File: src/rtl/sensor_node_pkg.sv
// Shared state encoding and protocol constants for the sensor node responder.
package sensor_node_pkg;

  typedef enum logic [2:0] {
    IDLE,
    WAIT_B2,
    LOOKUP,
    SEND_HDR,
    WAIT_HDR,
    SEND_VAL,
    WAIT_VAL
  } state_t;

  localparam logic [3:0] HDR_NIBBLE  = 4'h5;
  localparam logic [7:0] CMD_READ    = 8'h01;
  localparam logic [7:0] CMD_PEAK    = 8'h02;
  localparam logic [7:0] ERR_BYTE    = 8'hEE;
  localparam int         NUM_SENSORS = 16;

endpackage

File: src/rtl/sensor_peak_bank.sv
// Per-sensor running maximum; a clear reloads one entry with its current live value.
module sensor_peak_bank
  import sensor_node_pkg::*;
(
  input  logic                     clk,
  input  logic                     rst_n,
  input  logic [8*NUM_SENSORS-1:0] live,
  input  logic [3:0]               rd_idx,
  input  logic                     clr,
  output logic [7:0]               rd_peak
);

  logic [7:0] peak [NUM_SENSORS];

  // A clear wins over the max update so the reader sees the old peak this cycle.
  always_ff @(posedge clk or negedge rst_n) begin
    if (!rst_n) begin
      for (int i = 0; i < NUM_SENSORS; i++) peak[i] <= 8'h00;
    end else begin
      for (int i = 0; i < NUM_SENSORS; i++) begin
        if (clr && rd_idx == 4'(i)) peak[i] <= live[8*i +: 8];
        else if (live[8*i +: 8] > peak[i]) peak[i] <= live[8*i +: 8];
      end
    end
  end

  assign rd_peak = peak[rd_idx];

endmodule

File: src/rtl/sensor_node_responder.sv
// Two-byte UART request decoder returning a live or peak sensor value.
// Define SENSOR_NODE_RESP_ECHO_EN to echo the header byte ahead of the value.
module sensor_node_responder
  import sensor_node_pkg::*;
#(
  parameter int CLK_FREQ_HZ        = 25_000_000,
  parameter int REQ_TIMEOUT_CYCLES = CLK_FREQ_HZ / 1000
) (
  input  logic         clk,
  input  logic         rst_n,
  input  logic         rx_dv,
  input  logic [7:0]   rx_byte,
  input  logic         tx_active,
  input  logic         tx_done,
  output logic         tx_dv,
  output logic [7:0]   tx_byte,
  input  logic [127:0] sensor_bus,
  output logic [7:0]   drop_cnt
);

`ifdef SENSOR_NODE_RESP_ECHO_EN
  localparam bit ECHO = 1'b1;
`else
  localparam bit ECHO = 1'b0;
`endif

  localparam int               GAP_W    = $clog2(REQ_TIMEOUT_CYCLES + 1);
  localparam logic [GAP_W-1:0] GAP_LAST = GAP_W'(REQ_TIMEOUT_CYCLES - 1);

  state_t           state, state_nxt;
  logic [3:0]       idx;
  logic [7:0]       cmd;
  logic [7:0]       val_p1;
  logic [7:0]       live_val;
  logic [7:0]       peak_val;
  logic [7:0]       lookup_val;
  logic [GAP_W-1:0] gap_cnt;
  logic             drop_inc;
  logic             peak_clr;

  assign live_val = sensor_bus[{idx, 3'b000} +: 8];
  assign peak_clr = (state == LOOKUP) && (cmd == CMD_PEAK);

  sensor_peak_bank u_peak (
    .clk     (clk),
    .rst_n   (rst_n),
    .live    (sensor_bus),
    .rd_idx  (idx),
    .clr     (peak_clr),
    .rd_peak (peak_val)
  );

  always_comb begin
    case (cmd)
      CMD_READ: lookup_val = live_val;
      CMD_PEAK: lookup_val = peak_val;
      default:  lookup_val = ERR_BYTE;
    endcase
  end

  // Byte 2 on the timeout cycle takes priority over the timeout itself.
  always_comb begin
    state_nxt = state;
    tx_dv     = 1'b0;
    drop_inc  = 1'b0;
    case (state)
      IDLE: begin
        if (rx_dv) begin
          if (rx_byte[7:4] == HDR_NIBBLE) state_nxt = WAIT_B2;
          else                            drop_inc  = 1'b1;
        end
      end
      WAIT_B2: begin
        if (rx_dv) begin
          state_nxt = LOOKUP;
        end else if (gap_cnt == GAP_LAST) begin
          state_nxt = IDLE;
          drop_inc  = 1'b1;
        end
      end
      LOOKUP: begin
        drop_inc  = rx_dv;
        state_nxt = ECHO ? SEND_HDR : SEND_VAL;
      end
      SEND_HDR, SEND_VAL: begin
        drop_inc = rx_dv;
        if (!tx_active) begin
          tx_dv     = 1'b1;
          state_nxt = (state == SEND_HDR) ? WAIT_HDR : WAIT_VAL;
        end
      end
      WAIT_HDR: begin
        drop_inc = rx_dv;
        if (tx_done) state_nxt = SEND_VAL;
      end
      WAIT_VAL: begin
        drop_inc = rx_dv;
        if (tx_done) state_nxt = IDLE;
      end
      default: state_nxt = IDLE;
    endcase
  end

  always_ff @(posedge clk or negedge rst_n) begin
    if (!rst_n) begin
      state    <= IDLE;
      tx_byte  <= 8'h00;
      drop_cnt <= 8'h00;
      gap_cnt  <= '0;
    end else begin
      state <= state_nxt;
      if (drop_inc && drop_cnt != 8'hFF) drop_cnt <= drop_cnt + 8'd1;
      if (state == WAIT_B2 && !rx_dv) gap_cnt <= gap_cnt + 1'b1;
      else                            gap_cnt <= '0;
      if (state == LOOKUP)                  tx_byte <= ECHO ? {HDR_NIBBLE, idx} : lookup_val;
      else if (state == WAIT_HDR && tx_done) tx_byte <= val_p1;
    end
  end

  // Request capture and lookup stage (p1) carry no reset.
  always_ff @(posedge clk) begin
    if (state == IDLE && rx_dv && rx_byte[7:4] == HDR_NIBBLE) idx <= rx_byte[3:0];
    if (state == WAIT_B2 && rx_dv) cmd <= rx_byte;
    if (state == LOOKUP) val_p1 <= lookup_val;
  end

endmodule

File: config.mk
export PLATFORM = asap7
export DESIGN_NAME = sensor_node_responder
export DESIGN_NICKNAME = d
export VERILOG_FILES = /design/src/rtl/sensor_node_pkg.sv /design/src/rtl/sensor_peak_bank.sv /design/src/rtl/sensor_node_responder.sv
export SDC_FILE = /design/constraint.sdc
export NUM_CORES = 1
export LEC_CHECK = 0
export ABC_AREA = 1
export BUFFER_PORTS_ARGS = -buffer_cell BUFx3_ASAP7_75t_R
export CAP_MARGIN = 20
export CORE_UTILIZATION = 59
export CORNER = TC
export DETAILED_ROUTE_END_ITERATION = 16
export HOLD_SLACK_MARGIN = 15.0
export PLACE_DENSITY_LB_ADDON = 0.2
export SYNTH_ARGS = -nofsm -noshare
export SYNTH_HDL_FRONTEND = slang
export SYNTH_HIERARCHICAL = 1
export SYNTH_MINIMUM_KEEP_SIZE = 0
export SYNTH_SLANG_ARGS = --single-unit
File: constraint.sdc
# times in ps, capacitances in fF
create_clock -name clk -period 390 [get_ports clk]
set_input_delay 0 -clock clk [delete_from_list [all_inputs] [get_ports clk]]
set_output_delay 0 -clock clk [all_outputs]
set_load 0.5 [all_outputs]
**Word level (Yosys, flattened, before mapping)**

Index checks and enable logic that the tools add are counted.

- Add/subtract/negate cells: 2
- Multipliers: 0
- Divide/modulo/power cells: 0
- Magnitude comparators: 17
- Equality and inequality tests: 32
- Shift operators: 1
- Multiplexer cells: 55
- Bitwise logic cells: 1
- Reduce and logical (&&, ||, !) cells: 46

Operator list:

| cell | count |
|---|---|
| $mux W8 | 36 |
| $gt A8 B8 Y1 | 16 |
| $shiftx A128 B8 Y8 | 1 |
| $reduce_bool A2 Y1 | 17 |
| $bmux W8 S4 | 1 |
| $eq A4 B4 Y1 const B | 8 |
| $logic_and A1 B1 Y1 | 23 |
| $mux W3 | 7 |
| $eq A4 B3 Y1 const B | 5 |
| $pmux W3 S6 | 1 |
| $pmux W8 S2 | 1 |
| $add A15 B1 Y15 const B | 1 |
| $eq A15 B15 Y1 const B | 1 |
| $mux W15 | 1 |
| $ne A2 B2 Y1 const B | 5 |
| $eq A3 B3 Y1 const B | 3 |
| $add A8 B1 Y8 const B | 1 |
| $eq A4 B2 Y1 const B | 2 |
| $eq A8 B1 Y1 const B | 1 |
| $eq A8 B2 Y1 const B | 1 |
| $ne A8 B8 Y1 const B | 1 |
| $eq A3 B2 Y1 const B | 2 |
| $mux W1 | 6 |
| $reduce_and A6 Y1 | 1 |
| other kinds (12) | 12 |

- Flip-flop bits (word level): 182
- Bits in latches: 0
- Memory bits (writable): 0
- ROM bits: 0
- Input port bits: 141
- Output and inout port bits: 17
- Word-level logic and storage cells: 177
- Memories kept: 0

**Depth between registers and ports, before layout**

Gate-level depths: netlist of the first run.

- Word-level depth: 6
- Depth in mapped cells: 12
- Mapped depth without buffers: 10

**By module**

The synthesis of the first run kept the hierarchy.

Modules (own cells, without submodules):

| module | instances | cells an instance | area each (um^2) | sequential area each (um^2) |
|---|---|---|---|---|
| sensor_peak_bank | 1 | 1714 | 209.427 | 48.522 |
| sensor_node_responder | 1 | 599 | 68.716 | 18.721 |

**Worst setup path after synthesis of the first run**

Ideal clock, no wire load.

- Path type: reg2reg
- Start point: register idx[0]
- End point: register tx_byte[1]
- Setup time: 8.1 ps
- Arrival: 364.6 ps
- Data required time: 381.9 ps
- Slack: 17.3 ps
- Cell stages (with the launch flop): 13
- Path buffers: 2
- Clock period less this slack: 372.7 ps
- Path through: DFFHQNx1 -> INVx2 -> BUFx2 -> INVx1 -> AND2x2 -> BUFx2 -> AO22x1 -> OA21x2 -> OR4x1 -> NAND3x1 -> NAND3x1 -> OAI21x1 -> AOI21x1

- Longest elaborated chain between the ends: 6
- Elaborated cells between the ends (all ways): 7
- Classes of those cells: shift: 1; mux: 5; bitwise: 1

RTL lines:

| what | RTL line | text |
|---|---|---|
| from (decl) | sensor_node_responder.sv:31 | `logic [3:0] idx;` |
| from (signal assigned) | sensor_node_responder.sv:122 | `if (state == IDLE && rx_dv && rx_byte[7:4] == HDR_NIBBLE) idx <= rx_byte[3:0];` |
| $not A4 Y5 (implied by the code) | sensor_peak_bank.sv:27 | `assign rd_peak = peak[rd_idx];` |
| $bmux W8 S4 | sensor_peak_bank.sv:27 |  |
| $mux W8 (implied by the code) (2 in a row) | sensor_peak_bank.sv:27 |  |
| net peak_val[1] | sensor_node_responder.sv:35 | `logic [7:0] peak_val;` |
| $pmux W8 S2 | sensor_node_responder.sv:54 | `case (cmd)` |
| $mux W8 | sensor_node_responder.sv:115 | `if (state == LOOKUP) tx_byte <= ECHO ? {HDR_NIBBLE, idx} : lookup_val;` |
| to (signal assigned) | sensor_node_responder.sv:115 |  |
| to (signal assigned) | sensor_node_responder.sv:116 | `else if (state == WAIT_HDR && tx_done) tx_byte <= val_p1;` |
| to (decl) | sensor_node_responder.sv:16 | `output logic [7:0] tx_byte,` |

The timed path passes the listed nets, and every way through them passes these cells. The select of a mux whose other input is x is not followed.
A chain may end at the register's enable or synchronous reset.

**Final worst setup path of the first run**

- Start point: register idx[1]
- End point: register tx_byte[5]

The elaborated chain is that of the path after synthesis.

==> impl_metrics.yaml, run 1 <==
timing:
  setup_viol: 0
  hold_viol_final: 0
  fmax_mhz: 2646
  slew_viol_final: 0
  whs_ps: 12.59
  fin_crit_sh_pct: 96.91
  rsz0062_at_grt: "false"
  fin_setup_tns_ps: 0
  max_slew_margin_pct: 24.04
  fin_crit_ps: 378.0
  tightest_slew_ps: 243.1
  fin_skew_ps: 7.827
synth:
  synthCells: 2313
  yosysUniqueCellTypes: 38
  postSynth.asyncResetShare_pct: 89.01
  mappedNetlistArea_um2: 278.1
  ys_ff_latch: 182
  synth_top_flop_cell: "DFFASRHQNx1"
  avgSynthCellArea_um2: 0.1203
  yosysSeqAreaShare_pct: 24.18
  yosysWarnings: 33
global_routing:
  track_usage_pct: 15.03
  grt_pass1_wl_um: 10880
  grt.m4_usage_pct: 3.427
  grt_util_m2_pct: 33.62
  grt_overflow: 0
  grt_max_degree: 86
  grt_busiest_layer: "M2"
  use_m3_pct: 32.85
  grt_pass1_vias: 21650
cells_and_area:
  fillers: 2198
  final_util_pct: 76.35
  fin_nets: 3423
  final_cell_count_no_fill: 3455
  multiInputGateArea_um2: 185.1
  seq_area_um2: 67.29
  syn2layout_area_growth_pct: 28.38
  drive_above_1_share_pct: 38.48
  antenna_cells: 0
  postLayoutCellArea_um2: 357.1
drt:
  dr.pass1.iters: 6
  dr_total_vias: 23590
  drcViolationCount: 0
  drtIter0Drc: 439
  wl_um: 7269
  routedWlPerCell_um: 2.104
  viasPerCell: 6.828
  final_antenna_net_count: 0
worst_setup_path:
  crit_start: "idx[1]$_DFFE_PP_"
  crit_chain: "INVx1, BUFx3, NOR2x1, BUFx3, AO22x1, OA21x2, OR4x1, NAND3x1, NAND3x1, OAI21x1, AOI21x1"
  critPathRequiredTime_ps: 462
  crit_buf_inv: 3
  max_stage_delay_ps: 60
  crit_path_max_fanout: 18
  crit_family: "buffers and inverters"
  worstSetupPathType: "reg2reg"
  crit_path_start_kind: "flip-flop"
  cp_slowest_cell: "DFFHQNx2"
  r2r_start: "idx[1]$_DFFE_PP_"
  worstPathArrival_ps: 449
  cp-end-kind: "flip-flop"
placement:
  routabilityCongestion: 0.6670
  place.detailed.hpwl_um: 5056
  placed_cells: 2735
  place_area_um2: 299.2
  port_buffers: 157
floorplanning:
  num_rows: 80
  initial_core_util_pct: 59.47
  dieArea_um2: 562.3
  die_w_um: 23.71
  fp.dieH_um: 23.71
  coreArea_um2: 467.7
  pin_count: 158
cts:
  clkLatencyLatePin_ps: 83
  cts_buffers: 17
  clk_pin_slew_ps: 16
  clock_sinks: 182
  cts-root-buf: "BUFx8"
  h-tree-depth: 4
  cts_tree: "done"
  cts.path.max_buffers: 2
power_and_ir_drop:
  p_leak_uw: 0.2602
  ir_drop_v: 0.009191
  powerDensity_mw_per_mm2: 16730
run_status:
  status: "finished, final reports clean"
hold_path:
  hold_class: "in2reg"
  min_from: "sensor_bus[10]"
job:
  maxCapViolations: 0
-- state kept, by name, summed over array words and instances (netlist names) --
name,count
u_peak/peak,128
gap_cnt,15
cmd,8
drop_cnt,8
tx_byte,8
val_p1,8
idx,4
state,3
-- kinds of logic after synthesis --
kind of cell,share of synthesized area [%]
flip-flops,24.18
other,0.03145
AND/OR/NAND/NOR,35.44
buffers and inverters,9.268
XOR/XNOR,7.826
AO/OA/AOI/OAI,23.26
-- metrics by stage --
step                total power [uW]  setup WS (ps)
floorplan                       4366          17.34
global placement                4735          14.39
detailed placement              4797          3.117
CTS                             5861          4.393
global route                    6164          6.844
finish                          5974          12.04
-- timing repair --
action | in CTS | in global routing
setup buffers | 0 | 1
hold endpoints to repair | 249 | 120
hold buffers | 554 | 133
endpoints found under the setup margin | 8 | 94
-- routing by layer --
layer  vias to the layer above  routed length [um]
M2                       12750                2375
M1                        9100                   -
M6                           0                   0
M5                           0                 209
M7                           -                   0
M3                        1565                3839
M4                         179                 845
-- final cells by class --
cell class                 count  area share, %
multi-input combinational   1652          51.83
clock buffer                  22          1.662
tap                          160          1.307
tie                          162          1.984
inverter                     383          4.944
timing repair buffer         884          18.97
clock inverter                10         0.4695
sequential                   182          18.84
-- final timing paths --
| kind | end | slack [ps] | depth (start not counted) |
|---|---|---|---|
| max in group asynchronous | u_peak/peak[30]$_DFFE_PN0P_ | 304 | 6 |
| worst min register to register | drop_cnt[4]$_DFFE_PN0P_ | 60 | 1 |
| worst max register to register | tx_byte[5]$_DFFE_PN0P_ | 12 | 11 |
| worst min-delay path | u_peak/peak[114]$_DFFE_PN0P_ | 13 | 7 |
| min in group asynchronous | u_peak/peak[116]$_DFFE_PN0P_ | 16 | 6 |
| worst max-delay path | tx_byte[5]$_DFFE_PN0P_ | 12 | 11 |
-- power breakdown --
group          internal, uW  leakage (uW)  switching (uW)
clock                   335        0.0105             255
sequential              917        0.0323             317
combinational          1760         0.217            2390
total                  3010         0.260            2960
-- tightest hold or removal path: stages --
cell and delay (ps):
BUFx2 16, BUFx3 20, BUFx2 20, NAND2x1 10, BUFx2 18, NAND2x1 8, BUFx2 17
-- cell usage after synthesis, types with 16 or more instances --
| cell type | number | area (um^2) |
|---|---|---|
| NAND2x1 | 397 | 34.73 |
| INVx1 | 341 | 14.92 |
| OAI21x1 | 233 | 27.18 |
| NOR2x1 | 214 | 18.72 |
| AOI21x1 | 169 | 19.71 |
| DFFASRHQNx1 | 162 | 61.41 |
| NAND3x1 | 141 | 22.61 |
| AND2x2 | 84 | 7.348 |
| XOR2x2 | 72 | 11.55 |
| AOI22x1 | 60 | 8.748 |
| XNOR2x2 | 55 | 8.821 |
| BUFx3 | 48 | 4.199 |
| OA21x2 | 40 | 4.082 |
| BUFx2 | 34 | 2.479 |
| AO21x1 | 33 | 2.887 |
| INVx2 | 31 | 1.808 |
| AND3x1 | 30 | 2.624 |
| OR2x2 | 30 | 2.624 |
| NOR3x1 | 22 | 3.528 |
| DFFHQNx1 | 20 | 5.832 |
| AO22x1 | 16 | 2.100 |
-- placed cells by master, fill, tap and decap left out, types with 2 or more instances in the layout --
master | Yosys | final
AND2x2 | 84 | 84
AND3x1 | 30 | 28
AND3x2 | 0 | 2
AND4x1 | 5 | 5
AO21x1 | 33 | 33
AO22x1 | 16 | 16
AOI21x1 | 169 | 169
AOI22x1 | 60 | 60
BUFx10 | 0 | 2
BUFx16f | 0 | 16
BUFx2 | 34 | 689
BUFx3 | 48 | 191
BUFx6f | 2 | 5
BUFx8 | 0 | 2
CKINVDCx5p33 | 0 | 2
DFFASRHQNx1 | 162 | 162
DFFHQNx1 | 20 | 18
INVx1 | 341 | 341
INVx2 | 31 | 31
INVx3 | 5 | 7
INVx4 | 3 | 3
INVx5 | 3 | 6
INVx6 | 0 | 2
NAND2x1 | 397 | 397
NAND2x2 | 13 | 13
NAND3x1 | 141 | 141
NAND3x2 | 3 | 3
NOR2x1 | 214 | 214
NOR2x2 | 8 | 8
NOR3x1 | 22 | 22
OA21x2 | 40 | 40
OAI21x1 | 233 | 233
OR2x2 | 30 | 30
OR3x1 | 5 | 5
OR4x1 | 12 | 12
TIEHIx1 | 2 | 162
XNOR2x1 | 8 | 8
XNOR2x2 | 55 | 55
XOR2x2 | 72 | 72
Note: power is estimated with default switching activity, not from simulation.
==> run 2: changes to the inputs <==
--- a/config.mk
+++ b/config.mk
@@ -13,6 +13,7 @@
 export DETAILED_ROUTE_END_ITERATION = 16
 export HOLD_SLACK_MARGIN = 15.0
 export PLACE_DENSITY_LB_ADDON = 0.2
+export SETUP_SLACK_MARGIN = 40.0
 export SYNTH_ARGS = -nofsm -noshare
 export SYNTH_HDL_FRONTEND = slang
 export SYNTH_HIERARCHICAL = 1
==> run 2 against run 1 <==
Net effect: first-iteration DRC count rose by 5.9%; sequential share of layout area shrank 0.093 points; global-route usage rose by 0.96 points; fmax up 6.4%; register-to-register slack better by 23 ps; clock power grew 3.9%; flip-flop and latch count is the same; via count is 3.0% higher; utilization grew 0.38 points; critical path depth shrank 3; total power fell by 4.2%; largest cell class unchanged.
==> impl_metrics.yaml, run 2 (synthesis results as in run 1) <==
run_status:
  status: "finished, final reports clean"
timing:
  tightest_slew_ps: 242.4
  rsz0062_at_grt: "true"
  fin_crit_sh_pct: 91.10
  hold_viol_final: 0
  fmax_mhz: 2815
  max_slew_margin_pct: 24.25
  setup_viol: 0
  fin_setup_tns_ps: 0
  fin_crit_ps: 355.3
  fin_skew_ps: 7.794
  slew_viol_final: 0
floorplanning:
  initial_core_util_pct: 59.47
  die_w_um: 23.71
  fp.dieH_um: 23.71
  dieArea_um2: 562.3
  coreArea_um2: 467.7
  num_rows: 80
  pin_count: 158
cells_and_area:
  regMostFlops: "u_peak/peak"
  final_cell_count_no_fill: 3467
  final_cell_mix: "BUFx2 (697), NAND2x1 (396), INVx1 (338)"
  reg_top3: "u_peak/peak (128), gap_cnt (15)"
  largest_reg_flops: 128
  final_common_cell: "BUFx2"
  syn2layout_area_growth_pct: 29.02
  antenna_cells: 0
  fin_nets: 3435
  drive_above_1_share_pct: 38.86
drt:
  dr.pass1.iters: 6
  dr_total_vias: 24290
  drtIter0Drc: 465
  wl_um: 7755
  routedWlPerCell_um: 2.237
  drcViolationCount: 0
  viasPerCell: 7.006
  final_antenna_net_count: 0
power_and_ir_drop:
  power_switching_uw: 2915
  switching_share_pct: 50.94
  clockPowerShare_pct: 10.7
  powerDensity_mw_per_mm2: 15940
  ir_drop_v: 0.007458
  pwr-share-seq_pct: 21.6
  total_power_uw: 5722
  cell_internal_pwr_uw: 2807
  combPwrFrac_pct: 67.7
  p_leak_uw: 0.2617
cts:
  clk_pin_slew_ps: 15
  cts_tree: "done"
  cts.path.max_buffers: 2
  clock_sinks: 182
  cts_buffers: 17
  clkLatencyLatePin_ps: 83
  cts-root-buf: "BUFx8"
  h-tree-depth: 4
worst_setup_path:
  cp_slowest_cell: "DFFHQNx3"
  cp-end-kind: "flip-flop"
  ff2ff_path_depth: 8
  max_stage_delay_ps: 76
  crit_path_start_kind: "flip-flop"
  worstPathArrival_ps: 427
  worstSetupPathType: "reg2reg"
  crit_path_max_fanout: 85
  crit_chain: "BUFx10, AND2x4, OAI21x1, AOI21x1, NAND2x1, AOI21x1, OAI21x1, AOI21x1"
  path_common_cell: "AOI21x1"
  critPathRequiredTime_ps: 462
global_routing:
  grt_overflow: 0
  grt.m4_usage_pct: 3.558
  grt_pass1_vias: 21780
  grt_busiest_layer: "M2"
  grt_pass1_wl_um: 11460
  grt_util_m2_pct: 35.36
  use_m3_pct: 35.19
  track_usage_pct: 16.00
  grt_max_degree: 86
placement:
  routabilityCongestion: 0.6418
  place.detailed.hpwl_um: 5218
  placed_cells: 2733
  port_buffers: 157
hold_path:
  hold_depth: 7
  hold_class: "in2reg"
job:
  maxCapViolations: 0
[run 2: per-stage QoR]
stage                     worst slack [ps]  hold slack (ps)  utilization (%)  cell area, um^2
after floorplan                      41.25           -21.16                -            285.4
after global placement               27.46            24.52            63.96            299.2
after detailed placement             21.38            24.70            63.96            299.2
after CTS                            40.83           -25.14            74.42            348.1
after global routing                 37.88            15.12            76.72            358.9
final                                34.70            15.52            76.72            358.9
[run 2: final timing paths]
| check | start | to | slack [ps] |
|---|---|---|---|
| worst min register to register | drop_cnt[6]$_DFFE_PN0P_ | drop_cnt[6]$_DFFE_PN0P_ | 60 |
| worst max register to register | idx[0]$_DFFE_PP_ | tx_byte[1]$_DFFE_PN0P_ | 35 |
| max in group asynchronous | rst_n | u_peak/peak[5]$_DFFE_PN0P_ | 273 |
| worst max-delay path | idx[0]$_DFFE_PP_ | tx_byte[1]$_DFFE_PN0P_ | 35 |
| min in group asynchronous | rst_n | u_peak/peak[59]$_DFFE_PN0P_ | 24 |
| worst min-delay path | sensor_bus[75] | u_peak/peak[51]$_DFFE_PN0P_ | 16 |
[run 2: power by group through the flow]
stage	Combinational (uW)	Sequential (uW)	Clock, uW
2_1_floorplan	3170	1200	0
6_report	3870	1240	612
3_5_place_dp	3580	1240	0
5_1_grt	4010	1250	629
3_3_place_gp	3530	1230	0
4_1_cts	3770	1230	611
[run 2: final cells by class]
class,instances,area [um^2]
fillers,2147,108.9
multi-input cells,1653,185.5
clock inverters,7,0.6561
tie cells,162,7.086
well taps,160,4.666
repair buffers,895,69.09
clock buffers,25,6.692
flip-flops and latches,182,67.29
inverters,383,17.83
[run 2: layer usage]
metal / wire length, um / vias up / share of wire, %
M7: 0 / - / 0
M6: 0 / 0 / 0
M5: 230 / 2 / 3.0
M4: 898 / 183 / 12
M3: 4096 / 1828 / 53
M2: 2529 / 13150 / 33
M1: - / 9124 / -
[run 2: worst max-delay path: cells and delay by family, from the launching register on]
family                 cells  cell delay, ps
AO/OA/AOI/OAI              5              82
buffers and inverters      1              40
flip-flops                 1              76
AND/OR/NAND/NOR            2              74
[run 2: what timing repair did]
item | in CTS | in global routing
hold buffers | 556 | 141
setup buffers | 1 | 1
endpoints found under the setup margin | 38 | 105
cloned | 3 | 0
pin swaps | 0 | 1
hold endpoints to repair | 253 | 59
==> run 3: changes to the inputs <==
--- a/config.mk
+++ b/config.mk
@@ -5,7 +5,6 @@
 export SDC_FILE = /design/constraint.sdc
 export NUM_CORES = 1
 export LEC_CHECK = 0
-export ABC_AREA = 1
 export BUFFER_PORTS_ARGS = -buffer_cell BUFx3_ASAP7_75t_R
 export CAP_MARGIN = 20
 export CORE_UTILIZATION = 59
==> run 3 against run 2 <==
Net effect: global-route usage rose by 0.64 points; sequential share of layout area fell by 0.34 points; cell count fell by 3.1%; cell area rose by 1.8%; fmax fell by 3.0%; clock skew fell by 0.13 ps; non-clock buffer count fell by 48; flip-flop and latch count did not move; via count rose by 15%; wire length rose by 11%; critical endpoint is now tx_byte[0]$_DFFE_PN0P_.
==> impl_metrics.yaml, run 3 <==
run_status:
  status: "finished, final reports clean"
cts:
  cts-root-buf: "BUFx8"
  cts_buffers: 17
  cts_tree: "done"
  clock_sinks: 182
  cts.path.max_buffers: 2
  h-tree-depth: 4
  clkLatencyLatePin_ps: 86
  clk_pin_slew_ps: 16
worst_setup_path:
  reg2reg_slack_ps: 24
  crit_start: "idx[1]$_DFFE_PP_"
  max_stage_delay_ps: 67
  r2r_start: "idx[1]$_DFFE_PP_"
  cp_slowest_cell: "DFFHQNx1"
  critPathRequiredTime_ps: 457
  path_common_cell: "OA21x2"
  r2r-end: "tx_byte[0]$_DFFE_PN0P_"
  worstSetupPathType: "reg2reg"
  worstPathArrival_ps: 433
  cp-end-kind: "flip-flop"
  crit_end: "tx_byte[0]$_DFFE_PN0P_"
  crit_path_max_fanout: 8
  crit_path_start_kind: "flip-flop"
  crit_chain: "INVx4, BUFx6f, BUFx12f, NAND2x2, OA211x2, OR3x1, AND3x1, AO21x1, INVx1, OR4x1, OA21x2, NAND2x1, OA21x2"
  ff2ff_path_depth: 13
synth:
  yosysUniqueCellTypes: 45
  postSynth.asyncResetShare_pct: 89.01
  synthCells: 2341
  yosysSeqAreaShare_pct: 23.19
  mappedNetlistArea_um2: 289.9
  synthTopCellsByCount: "INVx1 (259), OA211x2 (228), NAND2x1 (175)"
  yosysWarnings: 33
  synth_top_cell_by_area: "DFFASRHQNx1"
  ys_ff_latch: 182
  post-synth-top-count-cell: "INVx1"
  synth-simple-area-share_pct: 28.31
  synth_top_flop_cell: "DFFASRHQNx1"
  synth-xor-area-share_pct: 8.715
  synth_comb_area_leader: "compound AO/OA/AOI/OAI gates"
  synth-compound-area-share_pct: 28.78
  synthTopCellsByArea: "DFFASRHQNx1 (21%), OA211x2 (9.2%), OAI22x1 (6.4%), AO22x1 (6.1%), OR4x1 (6.0%)"
  synthAdderAreaFrac_pct: 0.8147
  avgSynthCellArea_um2: 0.1238
  netlist.area_leader.share_pct: 21.18
placement:
  routabilityCongestion: 0.6217
  pre_cts_slack_ps: 16.80
  place.detailed.hpwl_um: 5398
  port_buffers: 157
  place_area_um2: 306.4
drt:
  drtIter0Drc: 993
  drcViolationCount: 0
  final_antenna_net_count: 0
  viasPerCell: 8.346
  routedWlPerCell_um: 2.552
  dr.pass1.iters: 4
  wl_um: 8570
  dr_total_vias: 28030
cells_and_area:
  final_cell_mix: "BUFx2 (575), INVx1 (252), OA211x2 (228)"
  drive_above_1_share_pct: 45.71
  antenna_cells: 0
  syn2layout_area_growth_pct: 26.03
  fin_nets: 3324
  postLayoutCellArea_um2: 365.4
  reg_top3: "u_peak/peak (128), gap_cnt (15)"
  final_common_cell: "BUFx2"
  regMostFlops: "u_peak/peak"
  largest_reg_flops: 128
global_routing:
  grt_max_degree: 65
  grt_pass1_wl_um: 12660
  grt_pass1_vias: 24510
  track_usage_pct: 16.64
  grt_overflow: 0
power_and_ir_drop:
  p_leak_uw: 0.2951
  ir_drop_v: 0.005595
  pwr-share-seq_pct: 26.0
  power_switching_uw: 2326
  switching_share_pct: 43.45
  powerDensity_mw_per_mm2: 14650
  combPwrFrac_pct: 62.0
  clockPowerShare_pct: 12.0
  cell_internal_pwr_uw: 3027
timing:
  max_slew_margin_pct: 25.49
  fin_crit_ps: 366.2
  slew_viol_final: 0
  fin_setup_tns_ps: 0
  setup_viol: 0
  hold_viol_final: 0
  timing.final.ws_setup_ps: 23.83
  whs_ps: 17.80
  fin_crit_sh_pct: 93.89
  fin_skew_ps: 7.659
  fmax_mhz: 2731
  rsz0062_at_grt: "true"
  tightest_slew_ps: 238.4
floorplanning:
  initial_core_util_pct: 59.88
  dieArea_um2: 584.0
  fp.dieH_um: 24.17
  coreArea_um2: 484.2
  pin_count: 158
  num_rows: 81
  die_w_um: 24.17
hold_path:
  hold_class: "in2async"
job:
  maxCapViolations: 0
[run 3: cell types whose count changed after synthesis, moves of 59 or more]
cell and delta:
AOI21x1 -145, OR4x1 +158, OA211x2 +228, INVx1 -82, NAND2x1 -222, AOI22x1 -59, AO22x1 +119, NAND3x1 -140
BUFx2 +76, OAI22x1 +128, OR3x1 +114, OAI21x1 -208
[run 3: how the worst min path moves through the flow]
stage	to	slack, ps	cells after the start	from
after global routing	u_peak/peak[30]$_DFFE_PN0P_	17	5	sensor_bus[102]
after floorplan	drop_cnt[0]$_DFFE_PN0P_	-21	0	rst_n
after CTS	u_peak/peak[45]$_DFFE_PN0P_	9	5	sensor_bus[85]
final	u_peak/peak[97]$_DFFE_PN0P_	18	6	rst_n
after detailed placement	idx[0]$_DFFE_PP_	25	2	rx_byte[0]
after global placement	idx[0]$_DFFE_PP_	25	2	rx_byte[0]
[run 3: through the flow]
step / power (uW) / util [%] / std cells
final: 5354 / 75.46 / 3358
after CTS: 5171 / 73.60 / 3291
after floorplan: 4121 / - / 2501
after global routing: 5485 / 75.46 / 3358
after detailed placement: 4391 / 63.28 / 2700
after global placement: 4340 / 63.28 / 2700
[run 3: layer usage]
layer / vias to the layer above / wire length (um) / GRT usage, %
M7: - / 0 / 0
M6: 0 / 0 / 0
M5: 2 / 291 / 4.642
M4: 256 / 1133 / 3.826
M3: 2706 / 4400 / 34.96
M2: 15030 / 2745 / 37.70
M1: 10040 / - / -
[run 3: power by group through the flow]
stage | logic (uW) | registers, uW | clock network, uW
floorplan | 2900 | 1220 | 0
global placement | 2960 | 1380 | 0
detailed placement | 3000 | 1390 | 0
CTS | 3150 | 1380 | 643
global route | 3420 | 1410 | 661
finish | 3320 | 1390 | 643
[run 3: final cells by class]
| class | count | area [um^2] |
|---|---|---|
| clock buffers | 21 | 6.401 |
| clock inverters | 11 | 2.070 |
| fillers | 2260 | 118.8 |
| inverters | 259 | 11.49 |
| multi-input cells | 1713 | 197.0 |
| flip-flops and latches | 182 | 67.26 |
| well taps | 162 | 4.724 |
| tie cells | 162 | 7.086 |
| repair buffers | 847 | 69.27 |
| repair inverters | 1 | 0.08748 |
[run 3: logic make-up (layout without fill, tap and decap cells)]
family,Yosys count,in the layout
buffers and inverters,452,1139
AO/OA/AOI/OAI,664,664
other,2,162
XOR/XNOR,154,154
AND/OR/NAND/NOR,869,877
adder cells (fa/ha/maj),18,18
flip-flops,182,182
[run 3: worst max-delay path, delay by kind of cell (launching register included)]
family,cells,cell delay [ps]
DFF,1,67
AOI/OAI and AO/OA,4,92
buffers and inverters,4,77
and+or+nand+nor,5,107
[run 3: repair_timing]
| action | 4_1_cts | 5_1_grt |
|---|---|---|
| hold endpoints to repair | 330 | 25 |
| endpoints found under the setup margin | 121 | 137 |
| setup buffers | 4 | 23 |
| hold buffers | 549 | 25 |
| gates cloned | 6 | 19 |
| pin swaps | 2 | 27 |
| resized for setup | 18 | 61 |
